===== config.mk =====
export PLATFORM = asap7
export DESIGN_NAME = load_store_unit
export DESIGN_NICKNAME = d
export VERILOG_FILES = /design/src/rtl/load_store_unit.sv
export SDC_FILE = /design/constraint.sdc
export NUM_CORES = 1
export LEC_CHECK = 0
export ABC_AREA = 1
export BUFFER_PORTS_ARGS = -buffer_cell BUFx3_ASAP7_75t_R
export CAP_MARGIN = 20
export CORE_MARGIN = 1.2
export CORE_UTILIZATION = 45
export CORNER = TC
export CTS_CLUSTER_DIAMETER = 25
export CTS_CLUSTER_SIZE = 20
export DETAILED_ROUTE_END_ITERATION = 16
export PLACE_DENSITY = 0.78
export SLEW_MARGIN = 20
export SYNTH_ARGS = -nofsm -noshare
export SYNTH_HDL_FRONTEND = slang
export SYNTH_SLANG_ARGS = --single-unit

===== constraint.sdc =====
# times in ps, capacitances in fF
create_clock -name clk -period 350 [get_ports clk]
set_input_delay 35 -clock clk [delete_from_list [all_inputs] [get_ports clk]]
set_output_delay 35 -clock clk [all_outputs]
set_load 1 [all_outputs]

===== src/rtl/load_store_unit.sv =====
// Memory stage: data-memory handshake, store lane steering and load extension.
// Faulting accesses never reach memory and retire as a one-cycle fault packet.
module load_store_unit #(
    parameter int ADDR_W = 32
) (
    input  logic              clk,
    input  logic              rst,
    input  logic              ex_valid,
    output logic              ex_ready,
    input  logic [ADDR_W-1:0] ex_alu_result,
    input  logic [31:0]       ex_rs2_data,
    input  logic [2:0]        ex_funct3,
    input  logic              ex_mem_read,
    input  logic              ex_mem_write,
    input  logic              ex_reg_write,
    input  logic [4:0]        ex_rd,
    output logic              mem_req,
    output logic              mem_we,
    output logic [ADDR_W-1:0] mem_addr,
    output logic [31:0]       mem_wdata,
    output logic [3:0]        mem_wstrb,
    input  logic              mem_ready,
    input  logic [31:0]       mem_rdata,
    output logic              wb_valid,
    output logic              wb_reg_write,
    output logic [4:0]        wb_rd,
    output logic [31:0]       wb_data,
    output logic              fault_misaligned,
    output logic              fault_illegal,
    output logic [ADDR_W-1:0] fault_addr
);

    typedef enum logic {IDLE, WAIT} state_t;

    state_t      state_q, state_d;
    logic        accept, is_mem, f3_ok, illegal, misaligned, go_mem;
    logic [31:0] st_wdata, ld_data;
    logic [3:0]  st_wstrb;
    logic [7:0]  ld_byte;
    logic [15:0] ld_half;
    logic [2:0]  cap_f3;
    logic [1:0]  cap_off;
    logic        cap_rw;

    assign ex_ready = (state_q == IDLE);
    assign accept   = ex_valid && ex_ready;
    assign is_mem   = ex_mem_read || ex_mem_write;
    assign go_mem   = is_mem && !illegal && !misaligned;

    always_comb begin
        f3_ok = 1'b0;
        if (ex_mem_read)
            f3_ok = ex_funct3 inside {3'b000, 3'b001, 3'b010, 3'b100, 3'b101};
        else if (ex_mem_write)
            f3_ok = ex_funct3 inside {3'b000, 3'b001, 3'b010};
    end

    assign illegal = (ex_mem_read && ex_mem_write) || (is_mem && !f3_ok);
    assign misaligned = is_mem && !illegal &&
        ((ex_funct3[1:0] == 2'b01 && ex_alu_result[0]) ||
         (ex_funct3[1:0] == 2'b10 && ex_alu_result[1:0] != 2'b00));

    always_comb begin
        st_wdata = ex_rs2_data;
        st_wstrb = 4'b1111;
        case (ex_funct3[1:0])
            2'b00: begin
                st_wdata = {4{ex_rs2_data[7:0]}};
                st_wstrb = 4'b0001 << ex_alu_result[1:0];
            end
            2'b01: begin
                st_wdata = {2{ex_rs2_data[15:0]}};
                st_wstrb = 4'b0011 << {ex_alu_result[1], 1'b0};
            end
            default: ;
        endcase
    end

    // Extraction uses the lane and size captured at accept time.
    assign ld_byte = mem_rdata[{cap_off, 3'b000} +: 8];
    assign ld_half = cap_off[1] ? mem_rdata[31:16] : mem_rdata[15:0];

    always_comb begin
        ld_data = mem_rdata;
        case (cap_f3)
            3'b000:  ld_data = {{24{ld_byte[7]}}, ld_byte};
            3'b100:  ld_data = {24'b0, ld_byte};
            3'b001:  ld_data = {{16{ld_half[15]}}, ld_half};
            3'b101:  ld_data = {16'b0, ld_half};
            default: ld_data = mem_rdata;
        endcase
    end

    always_comb begin
        state_d = state_q;
        unique case (state_q)
            IDLE: if (accept && go_mem) state_d = WAIT;
            WAIT: if (mem_ready) state_d = IDLE;
        endcase
    end

    always_ff @(posedge clk) begin
        if (rst) state_q <= IDLE;
        else     state_q <= state_d;
    end

    always_ff @(posedge clk) begin
        if (rst) begin
            mem_req          <= 1'b0;
            mem_we           <= 1'b0;
            mem_addr         <= '0;
            mem_wdata        <= '0;
            mem_wstrb        <= '0;
            wb_valid         <= 1'b0;
            wb_reg_write     <= 1'b0;
            wb_rd            <= '0;
            wb_data          <= '0;
            fault_misaligned <= 1'b0;
            fault_illegal    <= 1'b0;
            fault_addr       <= '0;
            cap_f3           <= '0;
            cap_off          <= '0;
            cap_rw           <= 1'b0;
        end else begin
            wb_valid         <= 1'b0;
            fault_misaligned <= 1'b0;
            fault_illegal    <= 1'b0;
            if (state_q == IDLE && accept) begin
                wb_rd <= ex_rd;
                if (illegal || misaligned) begin
                    wb_valid         <= 1'b1;
                    wb_reg_write     <= 1'b0;
                    fault_illegal    <= illegal;
                    fault_misaligned <= misaligned;
                    fault_addr       <= ex_alu_result;
                end else if (is_mem) begin
                    mem_req   <= 1'b1;
                    mem_we    <= ex_mem_write;
                    mem_addr  <= {ex_alu_result[ADDR_W-1:2], 2'b00};
                    mem_wdata <= ex_mem_write ? st_wdata : 32'b0;
                    mem_wstrb <= ex_mem_write ? st_wstrb : 4'b0000;
                    cap_f3    <= ex_funct3;
                    cap_off   <= ex_alu_result[1:0];
                    cap_rw    <= ex_reg_write;
                end else begin
                    wb_valid     <= 1'b1;
                    wb_data      <= ex_alu_result;
                    wb_reg_write <= ex_reg_write;
                end
            end else if (state_q == WAIT && mem_ready) begin
                mem_req  <= 1'b0;
                wb_valid <= 1'b1;
                if (mem_we) begin
                    wb_reg_write <= 1'b0;
                    wb_data      <= 32'b0;
                end else begin
                    wb_reg_write <= cap_rw;
                    wb_data      <= ld_data;
                end
            end
        end
    end

endmodule


==> flow_summary.json, run 1 <==
{
  "path_cells": "NAND2x2 > NOR2x1 > INVx2 > NOR2x2 > BUFx24 > AO21x1 > NOR2x1",
  "seq_power_share": 0.389,
  "synth_area_per_cell_um2": 0.1127,
  "cp_slowest_cell": "DFFHQNx1",
  "final_hold_viol_count": 0,
  "fmax_mhz": 3106,
  "cts_root_buf": "BUFx4",
  "die-area_um2": 359.3,
  "p_sw_w": 0.0004424,
  "cts_buffers": 17,
  "ir_drop_mv": 4.164,
  "synth_area_um2": 123.3,
  "fin_area_um2": 159.7,
  "detailed_place_hpwl_um": 2339,
  "yosysMostFrequentCell": "INVx1",
  "vias": 10130,
  "cpMostUsedCell": "NOR2x1",
  "p_leak_nw": 150.3,
  "fin_crit_sh": 0.9200,
  "final_cells": 1566,
  "final_util": 0.5986,
  "setup_tns_ps": 0,
  "crit_type": "reg2reg",
  "status": "finished, final reports clean",
  "die_h_um": 18.95,
  "period_needed_ps": 322.0,
  "layout-drive-gt1-share": 0.3783,
  "synthArstFlopShare": 0,
  "start_util": 0.4622,
  "startpoint_type": "flop",
  "routedWlPerCell_um": 2.001,
  "placed_area_um2": 145.6,
  "hp-class": "in2reg",
  "maxSlewViolCount": 0,
  "cts_tree": "done",
  "antennaDiodeCount": 0,
  "synth_top_area_cell": "DFFHQNx1",
  "power.internal_w": 0.001023,
  "first_pass_iters": 4,
  "cts.clk_slew.worst_paths_ps": 17,
  "cts_setup_buffers": 0,
  "routed_wirelength_um": 3133,
  "globalplace.congestion": 0.5640,
  "syn_inst": 1094,
  "synth_commonest_cells": "INVx1 (211), DFFHQNx1 (148), NAND2x1 (127)",
  "synthFlopType": "DFFHQNx1",
  "worst_pin_slew_ps": 108.2,
  "rows": 60,
  "overflow": 0,
  "cp.arrival_ps": 393,
  "cts_buffer_depth": 2,
  "clkLatencyLatePin_ps": 85,
  "grt_max_degree": 102,
  "clock_skew_ps": 6.362,
  "crit_cells": 7,
  "crit_buf_inv": 2,
  "ant_nets": 0,
  "fillers": 1385,
  "critPathMaxStageDelay_ps": 70,
  "ys_seq_area_frac": 0.3500,
  "via_per_inst": 6.471,
  "rsz0062_at_grt": "false",
  "fp.coreArea_um2": 266.8,
  "rrSetupSlack_ps": 28,
  "p_total_w": 0.001466,
  "cap_violations": 0,
  "io_buffers": 252,
  "drt_iter0_drc": 208,
  "synth_cell_types": 27,
  "combPwrFrac": 0.259,
  "yosys-top-cells-area": "DFFHQNx1 (35%), AOI21x1 (10%), NAND2x1 (9.0%), NOR2x1 (7.9%), AO21x1 (7.6%)",
  "ys_ff_latch": 148,
  "nets": 1544,
  "slew_headroom": 0.6618,
  "ios": 255,
  "grt_usage": 0.1049,
  "critPathMaxFanout": 101,
  "htreeDepth": 4,
  "dp_cells": 1421,
  "path_delay_family": "simple AND/OR/NAND/NOR gates",
  "synth_top_area_frac": 0.3500,
  "cp.required_ps": 421,
  "syn_to_final_growth_pct": 29.51,
  "powerDensity_nw_per_um2": 9178,
  "drcViolationCount": 0,
  "r2r_cells": 7,
  "first_global_vias": 9573,
  "yosys_warnings": 1,
  "end_kind": "flop",
  "pwr-share-clk": 0.352,
  "hold_depth": 5,
  "die_w_um": 18.95,
  "p_sw_frac": 0.3018,
  "clock-sinks": 148,
  "setup-violations-final": 0,
  "grt_pass1_wl_um": 4929
}
-- final cells by class --
type,instances,area (um^2),area share
multi-input cells,653,63.77,0.3993
tie cells,2,0.08748,0.0005477
clock buffers,22,4.636,0.02903
clock inverters,10,1.210,0.007577
flip-flops and latches,148,43.16,0.2702
repair buffers,389,33.32,0.2086
well taps,120,3.499,0.02191
inverters,222,10.03,0.06281
-- cells in the final DEF, fill, tap and decap left out, types with 9 or more instances in the layout --
cell type / instances
INVx1: 209
AO21x1: 107
OA21x2: 74
NAND2x1: 126
OAI21x1: 58
BUFx2: 114
BUFx3: 266
AND2x2: 27
DFFHQNx1: 148
BUFx10: 18
AOI21x1: 107
OR3x1: 23
NOR2x1: 112
INVx2: 9
-- power by group through the flow --
stage	Clock, W	Combinational [W]	Sequential, W
floorplan	0	0.000254	0.000583
global placement	0	0.000356	0.000586
detailed placement	0	0.000359	0.000587
CTS	0.000519	0.000380	0.000570
global route	0.000533	0.000400	0.000571
finish	0.000516	0.000380	0.000570
-- flip-flops by register name, summed over array words and instances, names as in the netlist --
register,cells
cap_f3,3
cap_off,2
cap_rw,1
fault_addr,32
fault_illegal,1
fault_misaligned,1
mem_addr,30
mem_req,1
mem_wdata,32
mem_we,1
mem_wstrb,4
state_q,1
wb_data,32
wb_rd,5
wb_reg_write,1
wb_valid,1
-- worst reg2reg max path, delay by kind of cell (launching register included) --
family          cells  stage delay (ps)
compound gates      1               68
buf+inv             2               71
flops               1               70
simple gates        4               98
-- metal layers --
layer / wire length [um] / global-route usage / vias to the layer above
M1: - / - / 4070
M2: 1172 / 0.2386 / 5287
M3: 1490 / 0.2064 / 634
M4: 341 / 0.03803 / 142
M5: 129 / 0.02922 / 0
M6: 0 / 0 / 0
M7: 0 / 0 / -
-- cells by family (layout without fill, tap and decap cells) --
group                  Yosys count  in the layout  share of synthesized area
other                            1              2                  0.0003547
DFF                            148            148                     0.3500
AOI/OAI and AO/OA              356            356                     0.3034
and+or+nand+nor                297            297                     0.2133
buffers and inverters          292            643                     0.1330
-- timing repair --
action	in CTS	in global routing
hold endpoints to repair	110	8
gates resized for setup	0	2
hold buffers	105	8
setup endpoints to repair	0	23
-- per-stage QoR --
| step | hold WS, ps | setup slack (ps) |
|---|---|---|
| floorplan | 42.02 | 71.33 |
| global placement | 52.62 | 26.54 |
| detailed placement | 53.09 | 18.22 |
| CTS | 0.1372 | 11.51 |
| global route | 0.3169 | 14.45 |
| finish | 2.094 | 28.01 |
-- final timing paths --
path	startpoint	end
setup / recovery	state_q	mem_addr[13]
hold / removal	ex_rs2_data[23]	mem_wdata[23]
setup reg to reg	state_q	mem_addr[13]
hold reg to reg	fault_addr[25]	fault_addr[25]
Note: power is estimated with default switching activity, not from simulation.
==> run 2, diff against run 1 <==
- CAP_MARGIN: 20 -> not set
- CORE_UTILIZATION: 45 -> 25
- PLACE_DENSITY: 0.78 -> 0.52
- RECOVER_POWER: not set -> 100
==> flow_summary.json, run 2 (synthesis results as in run 1) <==
{
  "final_hold_viol_count": 0,
  "grt_max_degree": 71,
  "combPwrFrac": 0.227,
  "clock_skew_ps": 8.744,
  "overflow": 0,
  "placed_area_um2": 147.1,
  "setup-violations-final": 0,
  "seq_power_share": 0.353,
  "maxSlewViolCount": 0,
  "pwr-share-clk": 0.419,
  "clock-sinks": 148,
  "rsz0062_at_grt": "false",
  "cpMostUsedCell": "NOR2x1",
  "globalplace.congestion": 0.5407,
  "syn_to_final_growth_pct": 29.98,
  "postCtsHoldBufs": 101,
  "drt_iter0_drc": 143,
  "detailed_place_hpwl_um": 2743,
  "via_per_inst": 6.215,
  "period_needed_ps": 331.0,
  "ant_nets": 0,
  "first_pass_iters": 4,
  "antennaDiodeCount": 0,
  "worst_pin_slew_ps": 168.2,
  "final_common_cell": "BUFx2",
  "cts_buffers": 17,
  "die-area_um2": 605.6,
  "dp_cells": 1466,
  "crit_buf_inv": 2,
  "cts_resized": 0,
  "final_cell_mix": "BUFx2 (249), INVx1 (211), DFFHQNx1 (148)",
  "reg_top3": "fault_addr (32), mem_wdata (32), wb_data (32)",
  "powerDensity_nw_per_um2": 10090,
  "drcViolationCount": 0,
  "end_kind": "flop",
  "power.internal_w": 0.001144,
  "fp.coreArea_um2": 484.2,
  "start_util": 0.2547,
  "grt_pass1_wl_um": 5384,
  "path_cells": "NAND2x1 > NOR2x1 > INVx2 > NOR2x1 > BUFx24 > AO21x1 > NOR2x1",
  "io_buffers": 252,
  "startpoint_type": "flop",
  "path_delay_family": "simple AND/OR/NAND/NOR gates",
  "die_h_um": 24.61,
  "critPathMaxFanout": 70,
  "cts_buffer_depth": 2,
  "routedWlPerCell_um": 2.248,
  "hp-class": "in2reg",
  "p_sw_frac": 0.2928,
  "rows": 81,
  "cts_root_buf": "BUFx8",
  "ios": 255,
  "cts.clk_slew.worst_paths_ps": 14,
  "critPathMaxStageDelay_ps": 64,
  "layout-drive-gt1-share": 0.3716,
  "grt_usage": 0.07258,
  "routed_wirelength_um": 3595,
  "die_w_um": 24.61,
  "cp_slowest_cell": "DFFHQNx1",
  "final_cells": 1599,
  "crit_type": "reg2reg",
  "p_leak_nw": 145.0,
  "slew_headroom": 0.4745,
  "cp.arrival_ps": 397,
  "vias": 9938,
  "cap_violations": 0,
  "fin_crit_sh": 0.9458,
  "setup_tns_ps": 0,
  "first_global_vias": 9417,
  "nets": 1536,
  "p_sw_w": 0.0004737,
  "htreeDepth": 4,
  "final_util": 0.3310,
  "cts_setup_buffers": 0,
  "cp.required_ps": 416,
  "fmax_mhz": 3021,
  "clkLatencyLatePin_ps": 84,
  "cts_tree": "done",
  "status": "finished, final reports clean",
  "ir_drop_mv": 3.219,
  "fin_area_um2": 160.3
}
-- run 2: cell types whose count changed in the layout (fill, tap and decap cells not counted), sizes merged --
cell,previous run,this run
INV,231,228
BUF,411,403
CKINVDC,1,3
-- run 2: power by group through the flow --
stage / registers [W] / logic, W / clock network [W]
2_1_floorplan: 0.000583 / 0.000254 / 0
3_3_place_gp: 0.000586 / 0.000366 / 0
3_5_place_dp: 0.000586 / 0.000367 / 0
4_1_cts: 0.000572 / 0.000388 / 0.000691
5_1_grt: 0.000573 / 0.000390 / 0.000710
6_report: 0.000572 / 0.000368 / 0.000678
-- run 2: metal layers --
metal	GRT usage	wire length, um	vias up
M7	0	0	-
M6	0	0	0
M5	0.02456	152	0
M4	0.03798	346	148
M3	0.1404	1687	507
M2	0.1536	1408	5230
M1	-	-	4053
-- run 2: metrics by stage --
stage | setup slack [ps] | total power, W | hold WS [ps]
CTS | 43.39 | 0.001652 | 1.217
detailed placement | 40.65 | 0.0009530 | 53.11
floorplan | 71.33 | 0.0008376 | 42.02
global placement | 42.81 | 0.0009521 | 52.76
finish | 18.96 | 0.001618 | 4.780
global route | 8.489 | 0.001673 | 1.106
-- run 2: worst paths after layout --
path                     start  slack (ps)  depth (start not counted)        endpoint
min          ex_alu_result[13]           5                          5    mem_addr[13]
min reg2reg     fault_addr[10]          53                          1  fault_addr[10]
max                    state_q          19                          7     mem_addr[5]
max reg2reg            state_q          19                          7     mem_addr[5]
-- run 2: area by class of cell --
type	count	area, um^2
Clock buffer	22	6.707
Clock inverter	9	1.545
Fill cell	2469	323.9
Inverter	222	10.00
Multi-Input combinational cell	653	63.66
Sequential cell	148	43.16
Tap cell	162	4.724
Tie cell	2	0.08748
Timing Repair Buffer	381	30.41
-- run 2: worst min-delay path: stages --
cell and delay [ps]:
BUFx2 16, BUFx3 17, INVx1 8, AO21x1 18
NOR2x1 8
==> run 3, diff against run 2 <==
- PLACE_DENSITY: 0.52 -> 0.49
==> flow_summary.json, run 3 (synthesis results as in run 1) <==
{
  "fin_area_um2": 158.2,
  "nets": 1530,
  "overflow": 0,
  "grt_max_degree": 71,
  "crit_type": "reg2reg",
  "grt_pass1_wl_um": 5396,
  "placed_area_um2": 146.7,
  "cts.clk_slew.worst_paths_ps": 13,
  "rsz0062_at_grt": "false",
  "fp.coreArea_um2": 484.2,
  "globalplace.congestion": 0.5440,
  "cts_buffers": 17,
  "routed_wirelength_um": 3609,
  "syn_to_final_growth_pct": 28.32,
  "cts_buffer_depth": 2,
  "grt_usage": 0.07267,
  "setup_tns_ps": 0,
  "p_leak_nw": 142.8,
  "cp.required_ps": 415,
  "clock-sinks": 148,
  "r2r_cells": 7,
  "final_cell_mix": "BUFx2 (246), INVx1 (210), DFFHQNx1 (148)",
  "detailed_place_hpwl_um": 2782,
  "dp_cells": 1465,
  "final_cells": 1594,
  "antennaDiodeCount": 0,
  "clock_skew_ps": 6.045,
  "die_w_um": 24.61,
  "end_kind": "flop",
  "maxSlewViolCount": 0,
  "via_per_inst": 6.213,
  "worst_pin_slew_ps": 141.5,
  "wl_m2_um": 1433,
  "timing.rr.end": "mem_addr[12]",
  "rrSetupSlack_ps": 23,
  "ir_drop_mv": 3.544,
  "reg_top3": "fault_addr (32), mem_wdata (32), wb_data (32)",
  "slew_headroom": 0.5579,
  "ant_nets": 0,
  "cts_root_buf": "BUFx8",
  "fin_crit_sh": 0.9350,
  "first_global_vias": 9476,
  "cts_tree": "done",
  "setup-violations-final": 0,
  "final_common_cell": "BUFx2",
  "final_hold_viol_count": 0,
  "hold_depth": 3,
  "grt_busiest_layer": "M2",
  "io_buffers": 252,
  "period_needed_ps": 327.3,
  "rows": 81,
  "drcViolationCount": 0,
  "die-area_um2": 605.6,
  "use_m3": 0.1397,
  "fillers": 2494,
  "cap_violations": 0,
  "hp-start": "ex_mem_write",
  "hold_end": "mem_we",
  "htreeDepth": 4,
  "vias": 9903,
  "fmax_mhz": 3056,
  "start_util": 0.2547,
  "die_h_um": 24.61,
  "rr_startpoint": "state_q",
  "cp.arrival_ps": 392,
  "grt_use_m4": 0.03842,
  "p_total_w": 0.001541,
  "critPathMaxFanout": 70,
  "startpoint_type": "flop",
  "ios": 255,
  "register_area_um2": 43.16,
  "first_pass_iters": 4,
  "multi_input_area_um2": 63.60,
  "dr_wl_m3_um": 1680,
  "status": "finished, final reports clean",
  "drt_iter0_drc": 127,
  "grt_use_m2": 0.1537,
  "preCtsSetupSlack_ps": 22.24,
  "setup_slack_ps": 22.75,
  "layout-drive-gt1-share": 0.3694,
  "routedWlPerCell_um": 2.264,
  "powerDensity_nw_per_um2": 9737,
  "hp-class": "in2reg",
  "wl_m4_um": 331,
  "clkLatencyLatePin_ps": 81
}
## run 3: cell count changes in the layout (fill, tap and decap cells not counted), moves of 2 or more
cell | previous run | this run
BUFx2 | 249 | 246
INVx3 | 5 | 7
INVx5 | 2 | 5
CKINVDCx5p33 | 3 | 0
BUFx24 | 3 | 0
## run 3: layer usage
| layer | share of wire | up-vias |
|---|---|---|
| M7 | 0 | - |
| M6 | 0 | 0 |
| M5 | 0.045 | 2 |
| M4 | 0.092 | 158 |
| M3 | 0.47 | 487 |
| M2 | 0.40 | 5214 |
| M1 | - | 4042 |
## run 3: repair_timing
item,4_1_cts,5_1_grt
hold buffers,97,0
endpoints found under the hold margin,110,0
setup buffers,0,0
resized for setup,0,0
## run 3: cell type report
class | instances | area share
inverters | 222 | 0.06330
tie cells | 2 | 0.0005528
clock inverters | 10 | 0.005805
clock buffers | 22 | 0.03667
repair buffers | 375 | 0.1892
flip-flops and latches | 148 | 0.2727
multi-input cells | 653 | 0.4019
well taps | 162 | 0.02985
## run 3: metrics by stage
| step | hold WS (ps) | util |
|---|---|---|
| after floorplan | 42.02 | - |
| after global routing | 0.8907 | 0.3268 |
| after CTS | 0.9608 | 0.3314 |
| after detailed placement | 53.02 | 0.3029 |
| after global placement | 52.66 | 0.3029 |
| final | 5.480 | 0.3268 |
## run 3: worst max-delay path, cell delays in order (launching register included)
cell      delay, ps
DFFHQNx1         64
NAND2x1          36
NOR2x1           22
INVx2            26
NOR2x1           32
BUFx10           45
AO21x1           44
NOR2x1           11
## run 3: where the power goes
| group | switching [W] | internal, W | total [W] |
|---|---|---|---|
| Sequential | 0.0000181 | 0.000554 | 0.000572 |
| Combinational | 0.000201 | 0.000165 | 0.000366 |
| Clock | 0.000242 | 0.000360 | 0.000603 |
| Total | 0.000461 | 0.00108 | 0.00154 |
## run 3: worst max-delay path by stage
| stage | from | end | slack [ps] |
|---|---|---|---|
| final | state_q | mem_addr[12] | 23 |
| after global routing | state_q | mem_addr[10] | 11 |
| after CTS | state_q | wb_data[6] | 31 |
| after detailed placement | ex_mem_write | mem_addr[12] | 22 |
| after global placement | ex_mem_write | mem_addr[11] | 28 |
| after floorplan | cap_off[0] | wb_data[21] | 71 |
